===== config.mk =====
export PLATFORM = asap7
export DESIGN_NAME = alu_issue_unit
export DESIGN_NICKNAME = d
export VERILOG_FILES = /design/src/rtl/alu_pkg.sv /design/src/rtl/alu_exec_core.sv /design/src/rtl/alu_issue_unit.sv
export SDC_FILE = /design/constraint.sdc
export NUM_CORES = 1
export LEC_CHECK = 0
export BUFFER_PORTS_ARGS = -buffer_cell BUFx2_ASAP7_75t_R
export CAP_MARGIN = 25
export CELL_PAD_IN_SITES_DETAIL_PLACEMENT = 0
export CELL_PAD_IN_SITES_GLOBAL_PLACEMENT = 1
export CORE_ASPECT_RATIO = 1.1
export CORE_UTILIZATION = 45
export CORNER = TC
export DETAILED_ROUTE_END_ITERATION = 8
export PLACE_DENSITY_LB_ADDON = 0.1
export SYNTH_ARGS = -nofsm -noshare
export SYNTH_HDL_FRONTEND = slang
export SYNTH_SLANG_ARGS = --single-unit
export TNS_END_PERCENT = 30

===== constraint.sdc =====
# times in ps, capacitances in fF
create_clock -name clk -period 660 [get_ports clk]
set_clock_uncertainty 5 [all_clocks]
set_input_delay 0 -clock clk [delete_from_list [all_inputs] [get_ports clk]]
set_output_delay 0 -clock clk [all_outputs]
set_load 1 [all_outputs]

===== src/rtl/alu_pkg.sv =====
// Shared definitions for the ALU issue unit:
// opcodes, FSM states and the queued command record.
package alu_pkg;

    localparam logic [2:0] OP_ADD = 3'b000;
    localparam logic [2:0] OP_SUB = 3'b001;
    localparam logic [2:0] OP_NOT = 3'b011;

    typedef enum logic [1:0] {
        ST_IDLE = 2'd0,
        ST_EXEC = 2'd1,
        ST_OUT  = 2'd2
    } state_t;

    typedef struct packed {
        logic [2:0] op;
        logic [7:0] a;
        logic [7:0] b;
        logic [1:0] tag;
    } cmd_t;

endpackage


===== src/rtl/alu_exec_core.sv =====
// Combinational execution core: add, sub, not-a.
// Outputs are all zero while en is low.
module alu_exec_core
    import alu_pkg::*;
(
    input  logic [2:0] op,
    input  logic [7:0] a,
    input  logic [7:0] b,
    input  logic       en,
    output logic [7:0] data,
    output logic       carry,
    output logic       illegal
);

    logic [8:0] sum;
    logic [8:0] diff;

    assign sum  = {1'b0, a} + {1'b0, b};
    assign diff = {1'b0, a} - {1'b0, b};

    // Opcode decode; bit 8 of the 9-bit difference is the borrow (a < b)
    always_comb begin
        data    = 8'h00;
        carry   = 1'b0;
        illegal = 1'b0;
        if (en) begin
            case (op)
                OP_ADD: begin
                    data  = sum[7:0];
                    carry = sum[8];
                end
                OP_SUB: begin
                    data  = diff[7:0];
                    carry = diff[8];
                end
                OP_NOT: begin
                    data = ~a;
                end
                default: begin
                    illegal = 1'b1;
                end
            endcase
        end
    end

endmodule


===== src/rtl/alu_issue_unit.sv =====
// ALU issue unit: command FIFO, tag counter and
// IDLE/EXEC/OUT sequencer around alu_exec_core.
module alu_issue_unit
    import alu_pkg::*;
#(
    parameter int DEPTH = 4
) (
    input  logic       clk,
    input  logic       rst,
    input  logic       cmd_valid,
    output logic       cmd_ready,
    input  logic [2:0] cmd_op,
    input  logic [7:0] cmd_a,
    input  logic [7:0] cmd_b,
    output logic       res_valid,
    input  logic       res_ready,
    output logic [7:0] res_data,
    output logic       res_zero,
    output logic       res_carry,
    output logic       res_illegal,
    output logic [1:0] res_tag
);

    localparam int AW = $clog2(DEPTH);
    localparam logic [AW:0] FULL_CNT = (AW + 1)'(DEPTH);

    cmd_t          mem [DEPTH];
    logic [AW-1:0] wr_ptr;
    logic [AW-1:0] rd_ptr;
    logic [AW:0]   count;
    logic [1:0]    tag;
    logic          full;
    logic          empty;
    logic          push;
    logic          pop;
    cmd_t          head;

    state_t        state;
    state_t        next_state;

    logic [7:0]    core_data;
    logic          core_carry;
    logic          core_illegal;

    assign full      = (count == FULL_CNT);
    assign empty     = (count == '0);
    assign cmd_ready = !full;
    assign push      = cmd_valid && !full;
    assign pop       = (state == ST_EXEC);
    assign head      = mem[rd_ptr];
    assign res_valid = (state == ST_OUT);

    // Command storage; contents need no reset since count gates use
    always_ff @(posedge clk) begin
        if (push && !rst) begin
            mem[wr_ptr] <= '{op: cmd_op, a: cmd_a, b: cmd_b, tag: tag};
        end
    end

    // FIFO pointers, occupancy and sequence tag
    always_ff @(posedge clk) begin
        if (rst) begin
            wr_ptr <= '0;
            rd_ptr <= '0;
            count  <= '0;
            tag    <= 2'd0;
        end else begin
            if (push) begin
                wr_ptr <= wr_ptr + 1'b1;
                tag    <= tag + 2'd1;
            end
            if (pop) begin
                rd_ptr <= rd_ptr + 1'b1;
            end
            case ({push, pop})
                2'b10:   count <= count + 1'b1;
                2'b01:   count <= count - 1'b1;
                default: count <= count;
            endcase
        end
    end

    // Sequencer state register
    always_ff @(posedge clk) begin
        if (rst) begin
            state <= ST_IDLE;
        end else begin
            state <= next_state;
        end
    end

    // Sequencer next-state: one EXEC cycle, then hold in OUT until taken
    always_comb begin
        next_state = state;
        case (state)
            ST_IDLE: begin
                if (!empty) begin
                    next_state = ST_EXEC;
                end
            end
            ST_EXEC: begin
                next_state = ST_OUT;
            end
            ST_OUT: begin
                if (res_ready) begin
                    next_state = empty ? ST_IDLE : ST_EXEC;
                end
            end
            default: begin
                next_state = ST_IDLE;
            end
        endcase
    end

    alu_exec_core u_core (
        .op      (head.op),
        .a       (head.a),
        .b       (head.b),
        .en      (pop),
        .data    (core_data),
        .carry   (core_carry),
        .illegal (core_illegal)
    );

    // Result registers capture the core on the EXEC exit edge
    always_ff @(posedge clk) begin
        if (rst) begin
            res_data    <= 8'h00;
            res_zero    <= 1'b0;
            res_carry   <= 1'b0;
            res_illegal <= 1'b0;
            res_tag     <= 2'd0;
        end else if (pop) begin
            res_data    <= core_data;
            res_zero    <= (core_data == 8'h00);
            res_carry   <= core_carry;
            res_illegal <= core_illegal;
            res_tag     <= head.tag;
        end
    end

endmodule

==> results of run 1 <==
cell families (layout without fill, tap and decap cells):
logic type,Yosys count,after routing,synth area share
xor+xnor,20,20,0.0384
fa+ha+maj,12,12,0.0212
flops,110,110,0.379
compound gates,197,197,0.258
simple gates,217,217,0.228
buf+inv,106,228,0.0753
per-stage QoR:
step / instances / worst slack [ps] / util / total power, W / hold WS, ps
after detailed placement: 767 / 142 / 0.478 / 0.00112 / 24.5
after CTS: 888 / 136 / 0.534 / 0.00128 / 3.07
after global placement: 767 / 145 / 0.478 / 0.00112 / 24.5
after global routing: 888 / 115 / 0.534 / 0.00133 / 4.58
after floorplan: 662 / 184 / - / 0.00105 / 3.20
final: 888 / 134 / 0.534 / 0.00128 / 5.27
layout make-up:
cell class              count  area (µm²)
fillers                  1002        85.1
multi-input cells         446        46.1
flip-flops and latches    110        32.1
repair buffers            149        11.0
well taps                 104        3.03
inverters                  63        2.78
clock buffers              14        2.32
clock inverters             2       0.248
how the worst max path moves through the flow:
| stage | startpoint | endpoint |
|---|---|---|
| 6_report | register | res_data[7] |
| 5_1_grt | register | res_data[7] |
| 4_1_cts | register | res_data[7] |
| 2_1_floorplan | register | res_zero |
| 3_3_place_gp | register | res_zero |
| 3_5_place_dp | register | res_zero |
cell usage in the layout, fill, tap and decap left out, types with 2 or more instances in the layout:
master	netlist	layout
AND2x2	23	23
AND3x1	11	11
AND4x1	4	4
AO211x2	9	9
AO21x1	98	98
AO221x1	5	5
AO22x1	2	2
AOI211x1	2	2
AOI21x1	10	10
AOI221x1	2	2
BUFx10	0	2
BUFx2	34	142
BUFx24	0	2
BUFx3	5	6
BUFx4	0	9
DFFHQNx1	110	109
FAx1	3	3
INVx1	61	61
INVx2	2	2
MAJx2	9	9
NAND2x1	57	57
NOR2x1	89	89
NOR3x1	2	2
OA211x2	40	40
OA21x2	14	14
OA22x2	2	2
OAI21x1	8	8
OR2x2	17	17
OR3x1	11	11
XNOR2x1	3	3
XNOR2x2	15	15
XOR2x2	2	2
worst min-delay path, stage by stage:
cell      delay (ps)
BUFx2             13
BUFx2             15
BUFx2             19
BUFx2             33
AOI211x1          14
metal layers:
metal / routed length (µm) / share of wire / track usage
M7: 0 / 0 / 0
M2: 728 / 0.45 / 0.197
M3: 793 / 0.49 / 0.171
M5: 36 / 0.022 / 0.0240
M6: 0 / 0 / 0
M4: 73 / 0.045 / 0.0125
report_power, final:
| group | switching (W) | internal (W) | leakage (nW) |
|---|---|---|---|
| registers | 0.0000660 | 0.000358 | 25.0 |
| logic | 0.000332 | 0.000382 | 51.0 |
| clock network | 0.0000702 | 0.0000726 | 3.59 |
| total | 0.000468 | 0.000812 | 79.7 |
sequential cells by signal, indices dropped and copies added, names as in the netlist, named ones only:
signal	count
count	3
mem	84
rd_ptr	2
res_carry	1
res_data	8
res_illegal	1
res_tag	2
res_zero	1
state	2
tag	2
wr_ptr	2
what timing repair did:
| action | CTS | global route |
|---|---|---|
| setup buffers | 0 | 0 |
| hold buffers | 105 | 0 |
| resized for setup | 0 | 0 |
| endpoints found under the hold margin | 90 | 0 |
==> run_results.csv, run 1 <==
group,metric,value,unit
outcome,status,"complete, no violations",
clocking,cts_buffers,9,
synthesis,syn_inst,662,
setup_path,critPathCaptureType,"register",
global_routing,grt_start_max_net_pins,43,
detailed_routing,route.detailed.drc,0,
clocking,clkTransAtPathRegs,33,ps
sta,min_period,526,ps
setup_path,cp_num_buf_inv,4,
detailed_routing,ant_nets,0,
floorplan,die_h,16.4,µm
clocking,cts_tree,"done",
placement,place_congestion,0.560,
floorplan,die-area,247,µm²
min_path,whs_endpoint,"res_illegal",
min_path,hold_depth,5,
placement,place_hpwl,1.07,mm
global_routing,track_usage,0.0833,
setup_path,critPathSlowestCell,"DFFHQNx2",
cells_and_area,areaGrowthSynthToFinish,15.4,%
global_routing,grt_pass1_vias,5580,
synthesis,synth_flop_cell,"DFFHQNx1",
setup_path,required,713,ps
sta,max_slew.worst_pin.slew,164,ps
setup_path,rrSetupSlack,134,ps
setup_path,rr_worst_depth,16,
setup_path,crit_type,"register to register",
global_routing,grt_pass1_wl,2.65,mm
synthesis,yosysMostFrequentCell,"DFFHQNx1",
synthesis,netlist.area_leader.share,0.379,
setup_path,cp_max_fo,28,
min_path,worstHoldStart,"rst",
setup_path,r2r_end,"res_data[7]",
sta,rsz0062_at_grt,"no",
placement,dpl_cell_area,87.4,µm²
cells_and_area,drive_gt1_frac,0.388,
job,max_cap_viol_count,0,
sta,slew_headroom,0.486,
clocking,cts_max_level,3,
cells_and_area,fin_nets,805,
detailed_routing,vias,5817,
global_routing,overflow,0,
sta,finalCritPeriodShare,0.796,
detailed_routing,drt-pass1-iter-count,3,
synthesis,syn_nets,688,
detailed_routing,routedWlPerCell,1.84,µm
synthesis,synthArstFlopShare,0,
setup_path,worstPathCellList,"BUFx6f, NAND2x1, OA211x2, AOI21x1, INVx1, FAx1, INVx1, FAx1, MAJx2, AO221x1, OA211x2, XNOR2x1, AOI22x1, AO21x1, AOI21x1, BUFx2",
detailed_routing,drt-vias-per-instance,6.55,
power,power.leakage,79.7,nW
setup_path,critical_path.top_delay_family,"compound AO/OA/AOI/OAI gates",
clocking,cts_sinks,110,
setup_path,cp-start-kind,"register",
power,peakVddDrop,2.84,mV
setup_path,worst-path-stages,16,
min_path,hp-class,"input pin to register",
power,p_per_area,13100,nW/µm²
floorplan,core,183,µm²
sta,report.final.hold_viol_count,0,
sta,final-max-slew-violation-count,0,
floorplan,io_pins,38,
synthesis,yosysTopAreaCell,"DFFHQNx1",
clocking,clk_latency,69,ps
floorplan,die_x,15.1,µm
floorplan,rows,52,
synthesis,synthesis.area,84.6,µm²
synthesis,ys_warn_count,1,
floorplan,start_util,0.463,
clocking,clockRootBuffer,"BUFx4",
synthesis,post_synth.cell_area_avg,0.128,µm²
synthesis,synthTopCellsByCount,"DFFHQNx1, AO21x1, NOR2x1, INVx1, NAND2x1",
setup_path,worst_path_largest_cell_delay,94,ps
setup_path,worstPathArrival,578,ps
placement,io_buffer_count,37,
clocking,clk_path_buf_depth,2,
detailed_routing,drt_wl_total,1.63,mm
synthesis,ys_ff_latch,110,
synthesis,netlist-cell-type-count,40,
synthesis,ys_seq_area_frac,0.379,
cells_and_area,diodes,0,
synthesis,ys_top_cells_by_area,"DFFHQNx1, AO21x1, NOR2x1, NAND2x1, OA211x2",
sta,setup_violations,0,
sta,fmax,1900,MHz
sta,tns,0,ps
cells_and_area,final_cell_area,97.6,µm²
detailed_routing,drtIter0Drc,143,
(Power assumes the default switching activity.)
==> run 2: changes to the inputs <==
Settings changed: CORE_UTILIZATION 45 to 44.
Clock period 660 ps to 480 ps, I/O delays scaled along.
==> run 2 against run 1 <==
  * Via count up 1.0%
  * Total power rose by 35%
  * Sequential cell count unchanged
  * Maximum frequency is 12% higher
  * Routed wire length grew 0.80%
  * Final cell count grew 1.2%
  * Clock power is essentially flat
  * Design area rose by 0.54%
==> run_results.csv, run 2 (synthesis results as in run 1) <==
group,metric,value,unit
outcome,status,"complete, no violations",
sta,finalCritPeriodShare,0.974,
cells_and_area,fin_nets,816,
detailed_routing,routedWlPerCell,1.83,µm
detailed_routing,route.detailed.drc,0,
cells_and_area,drive_gt1_frac,0.396,
setup_path,worst_path_largest_cell_delay,76,ps
setup_path,worst-path-stages,16,
power,power,0.00173,W
setup_path,critPathSlowestCell,"DFFHQNx2",
sta,fmax,2140,MHz
placement,io_buffer_count,37,
cells_and_area,final_cell_mix,"BUFx2, DFFHQNx1, AO21x1, NOR2x1, INVx1",
detailed_routing,drtIter0Drc,115,
clocking,cts_tree,"done",
sta,min_period,468,ps
setup_path,required,536,ps
placement,place_hpwl,1.10,mm
sta,report.final.hold_viol_count,0,
detailed_routing,dr_wl_m4,81,µm
cells_and_area,top_register,"mem",
clocking,clkTransAtPathRegs,32,ps
floorplan,rows,53,
setup_path,critical_path.top_delay_family,"compound AO/OA/AOI/OAI gates",
placement,dpl_cell_area,88.3,µm²
cells_and_area,reg.largest.list,"mem: 84 flops, res_data: 8 flops, count: 3 flops",
global_routing,grt_start_max_net_pins,43,
clocking,clk_path_buf_depth,2,
global_routing,overflow,0,
cells_and_area,final_cell_area,98.2,µm²
clocking,cts_buffers,9,
cells_and_area,largest_reg_flops,84,
sta,hold_ws,4.85,ps
cells_and_area,areaGrowthSynthToFinish,16.0,%
sta,setup_violations,0,
clocking,cts_max_level,3,
power,p_per_area,17600,nW/µm²
setup_path,worstPathCellList,"BUFx6f, NAND2x1, OA211x2, NOR2x1, INVx1, AND2x2, FAx1, INVx1, FAx1, MAJx2, AO221x1, OA211x2, XNOR2x1, AOI22x1, AO21x1, AO31x2",
sta,max_slew.worst_pin.slew,158,ps
floorplan,io_pins,38,
detailed_routing,drt-pass1-iter-count,4,
detailed_routing,vias,5875,
cells_and_area,diodes,0,
setup_path,crit_type,"register to register",
detailed_routing,ant_nets,0,
placement,dp_cells,777,
detailed_routing,m2Wirelength,727,µm
sta,slew_headroom,0.507,
floorplan,core,189,µm²
floorplan,start_util,0.449,
setup_path,cp_num_buf_inv,3,
global_routing,grt_pass1_wl,2.66,mm
detailed_routing,wl_m3,803,µm
global_routing,track_usage,0.0811,
setup_path,cp-start-kind,"register",
floorplan,die_h,16.5,µm
power,power.leakage,80.7,nW
min_path,hold_depth,5,
cells_and_area,finish.utilization,0.521,
sta,rsz0062_at_grt,"yes",
floorplan,die-area,252,µm²
placement,place_congestion,0.555,
sta,final-max-slew-violation-count,0,
setup_path,worstPathArrival,523,ps
cells_and_area,mostFrequentLayoutCell,"BUFx2",
global_routing,grt_pass1_vias,5512,
clocking,clockRootBuffer,"BUFx4",
setup_path,critPathCaptureType,"register",
floorplan,die_x,15.2,µm
detailed_routing,drt-vias-per-instance,6.54,
min_path,hp-class,"input pin to register",
cells_and_area,fin_cells,899,
clocking,cts_sinks,110,
power,peakVddDrop,4.75,mV
detailed_routing,drt_wl_total,1.64,mm
clocking,clk_latency,68,ps
setup_path,cp_max_fo,6,
setup_path,rr_worst_depth,16,
job,max_cap_viol_count,0,
run 2: path summary, 6_finish.rpt:
| kind | from | endpoint | slack (ps) |
|---|---|---|---|
| max | register | res_zero | 12 |
| min | rst | res_data[7] | 5 |
| max reg2reg | register | res_zero | 12 |
| min reg2reg | res_data[0] | res_data[0] | 55 |
run 2: routing by layer:
layer	global-route usage	up-vias	share of wire
M7	0	-	0
M6	0	0	0
M5	0.0175	0	0.019
M4	0.0196	30	0.049
M3	0.161	175	0.49
M2	0.197	3225	0.44
M1	-	2445	-
run 2: metrics by stage:
| stage | setup slack [ps] | TNS, ps |
|---|---|---|
| after floorplan | 3.85 | 0 |
| after global placement | 4.36 | 0 |
| after detailed placement | 0.224 | 0 |
| after CTS | 2.80 | 0 |
| after global routing | -5.31 | -8.58 |
| final | 12.5 | 0 |
run 2: layout make-up:
class | instances | area (µm²)
well taps | 106 | 3.09
clock buffers | 10 | 1.12
clock inverters | 4 | 0.598
multi-input cells | 446 | 46.1
repair buffers | 160 | 12.3
flip-flops and latches | 110 | 32.1
fillers | 1002 | 90.4
inverters | 63 | 2.81
run 2: tightest hold or removal path: stages:
cell and delay (ps):
BUFx2 13, BUFx2 15, BUFx2 19, BUFx2 32, AOI21x1 13
run 2: where the power goes:
group	switching, W	internal (W)
Clock	0.0000923	0.0000480
Sequential	0.0000910	0.000492
Combinational	0.000465	0.000544
Total	0.000648	0.00108
run 2: what timing repair did:
| item | CTS | global route |
|---|---|---|
| hold endpoints to repair | 90 | 0 |
| hold buffers | 104 | 0 |
| setup buffers | 0 | 3 |
| setup endpoints to repair | 0 | 3 |
| gates resized for setup | 0 | 3 |
==> run 3: changes to the inputs <==
Settings changed: SYNTH_HIERARCHICAL set to 1, SYNTH_MINIMUM_KEEP_SIZE set to 0.
==> run 3 against run 2 <==
  * The run now ends with negative setup slack unresolved
  * Clock power grew 14%
  * Final cell count increased by 15%
  * Count of clock-buffer cells in the layout up 1
  * Total power fell by 22%
  * Routed wire length is 23% higher
  * Critical path depth rose by 1
  * Synthesized cell count up 15%
  * Register-to-register slack got worse by 95 ps
  * Sequential cell count did not move
  * Critical endpoint unchanged
  * Largest power group unchanged
  * Highest routed layer unchanged
==> run_results.csv, run 3 <==
group,metric,value,unit
placement,place_hpwl,1.34,mm
clocking,cts_sinks,110,
floorplan,start_util,0.446,
synthesis,yosys.area_share.xor_xnor,0.0278,
detailed_routing,route.detailed.drc,0,
floorplan,core,208,µm²
global_routing,grt_start_max_net_pins,61,
power,power.leakage,98.9,nW
power,power,0.00135,W
synthesis,ys_top_cells_by_area,"DFFHQNx1, AND4x1, AO21x2, OA211x2, INVx1",
synthesis,synth_compound_area_frac,0.248,
synthesis,syn_nets,787,
cells_and_area,mostFrequentLayoutCell,"BUFx2",
global_routing,grt_pass1_wl,3.24,mm
clocking,cts_buffers,9,
detailed_routing,drt-vias-per-instance,6.90,
detailed_routing,drt-pass1-iter-count,4,
cells_and_area,drive_gt1_frac,0.456,
synthesis,synthTopCellsByCount,"INVx1, DFFHQNx1, AND4x1, AO21x2, AO21x1",
sta,min_period,562,ps
detailed_routing,routedWlPerCell,1.96,µm
synthesis,synth_comb_area_leader,"compound AO/OA/AOI/OAI gates",
setup_path,required,531,ps
cells_and_area,reg.largest.list,"mem: 84 flops, res_data: 8 flops, count: 3 flops",
synthesis,synthArstFlopShare,0,
synthesis,post_synth.cell_area_avg,0.122,µm²
setup_path,worstPathArrival,613,ps
sta,setup_violations,7,
cells_and_area,fin_cells,1030,
setup_path,critPathCaptureType,"register",
setup_path,cp_max_fo,16,
detailed_routing,ant_nets,0,
sta,rsz0062_at_grt,"yes",
synthesis,synth_flop_cell,"DFFHQNx1",
clocking,cts_max_level,3,
clocking,clockRootBuffer,"BUFx4",
cells_and_area,final_cell_mix,"BUFx2, INVx1, DFFHQNx1, AND4x1, AO21x2",
sta,worst_slack,-82.3,ps
cells_and_area,areaGrowthSynthToFinish,17.6,%
synthesis,synthesis.area,92.8,µm²
min_path,hp-class,"input pin to register",
cells_and_area,top_register,"mem",
clocking,clk_path_buf_depth,2,
cells_and_area,diodes,0,
placement,io_buffer_count,37,
power,p_per_area,12400,nW/µm²
sta,slew_headroom,0.393,
synthesis,netlist-cell-type-count,41,
global_routing,track_usage,0.0912,
synthesis,ys_warn_count,33,
global_routing,grt_pass1_vias,6804,
cells_and_area,fin_nets,939,
global_routing,overflow,0,
clocking,clkTransAtPathRegs,34,ps
synthesis,synthAdderAreaFrac,0.0207,
floorplan,die-area,273,µm²
synthesis,yosysMostFrequentCell,"INVx1",
synthesis,syn_inst,761,
synthesis,yosysTopAreaCell,"DFFHQNx1",
min_path,worstHoldStart,"rst",
detailed_routing,drt_wl_total,2.02,mm
clocking,clk_latency,70,ps
sta,fmax,1780,MHz
synthesis,ys_ff_latch,110,
placement,place_congestion,0.563,
floorplan,rows,56,
floorplan,die_h,17.2,µm
setup_path,crit_type,"register to register",
sta,final-max-slew-violation-count,0,
detailed_routing,vias,7108,
floorplan,io_pins,38,
power,peakVddDrop,3.02,mV
placement,place_ws,-76.0,ps
sta,finalCritPeriodShare,1.17,
synthesis,netlist.area_leader.share,0.346,
sta,max_slew.worst_pin.slew,194,ps
detailed_routing,drtIter0Drc,161,
synthesis,synth-simple-area-share,0.236,
setup_path,cp-start-kind,"register",
synthesis,ys_seq_area_frac,0.346,
placement,dp_cells,922,
clocking,cts_tree,"done",
outcome,status,"finished with violations",
cells_and_area,largest_reg_flops,84,
outcome,violations,"negative setup slack",
floorplan,die_x,15.8,µm
job,max_cap_viol_count,0,
sta,report.final.hold_viol_count,0,
run 3: power by group:
group	switching [W]	leakage [nW]	internal [W]
Combinational	0.000326	71.5	0.000386
Sequential	0.0000515	25.0	0.000426
Clock	0.0000994	2.44	0.0000591
run 3: area by class of cell:
cell class	instances	area (µm²)
Fill cell	1157	99.1
Multi-Input combinational cell	464	49.6
Sequential cell	110	32.1
Timing Repair Buffer	204	16.5
Inverter	124	5.55
Tap cell	112	3.27
Clock buffer	11	1.33
Clock inverter	5	0.744
run 3: worst paths after layout:
| kind | to | cells after the start | slack [ps] |
|---|---|---|---|
| worst max-delay path | res_zero | 17 | -82 |
| worst min-delay path | state[1] | 7 | 8 |
| worst max register to register | res_zero | 17 | -82 |
| worst min register to register | mem[3][0] | 1 | 48 |
run 3: per-layer routing:
metal	global-route usage	wire length, µm	share of wire	up-vias
M4	0.0188	138	0.068	26
M7	0	0	0	-
M3	0.191	1010	0.50	287
M6	0	0	0	0
M2	0.214	839	0.42	3874
M5	0.0172	32	0.016	0
M1	-	-	-	2921
run 3: stage by stage:
step,hold slack [ps],setup TNS (ps),instance area [µm²],utilization
2_1_floorplan,-10.3,-162,93.5,-
3_3_place_gp,8.32,-129,99.9,0.480
3_5_place_dp,8.78,-143,99.9,0.480
4_1_cts,5.10,-151,109,0.523
5_1_grt,4.06,-266,109,0.524
6_report,8.25,-180,109,0.524
run 3: repair_timing:
action / 4_1_cts / 5_1_grt
hold buffers: 87 / 0
setup buffers: 3 / 2
endpoints found under the hold margin: 89 / 0
setup endpoints to repair: 7 / 7
resized for setup: 6 / 4
pin swaps: 2 / 8
run 3: logic make-up after synthesis:
logic type,count (synthesis)
buffers and inverters,187
xor gates and xnor gates,16
adders and majority gates,13
and+or+nand+nor,220
DFF,110
AOI/OAI and AO/OA,215
run 3: worst max-delay path, stage by stage (launching register included):
cell      delay, ps
DFFHQNx2         69
BUFx12f          25
BUFx3            23
BUFx3            35
NAND2x1          12
OA211x2          36
AO21x1           28
INVx1            19
AOI22x1          14
OA211x2          39
OR5x1            53
XNOR2x1          24
AO221x1          31
AND2x4           20
OR4x1            32
OR5x1            40
NAND2x1          12
OA211x2          27
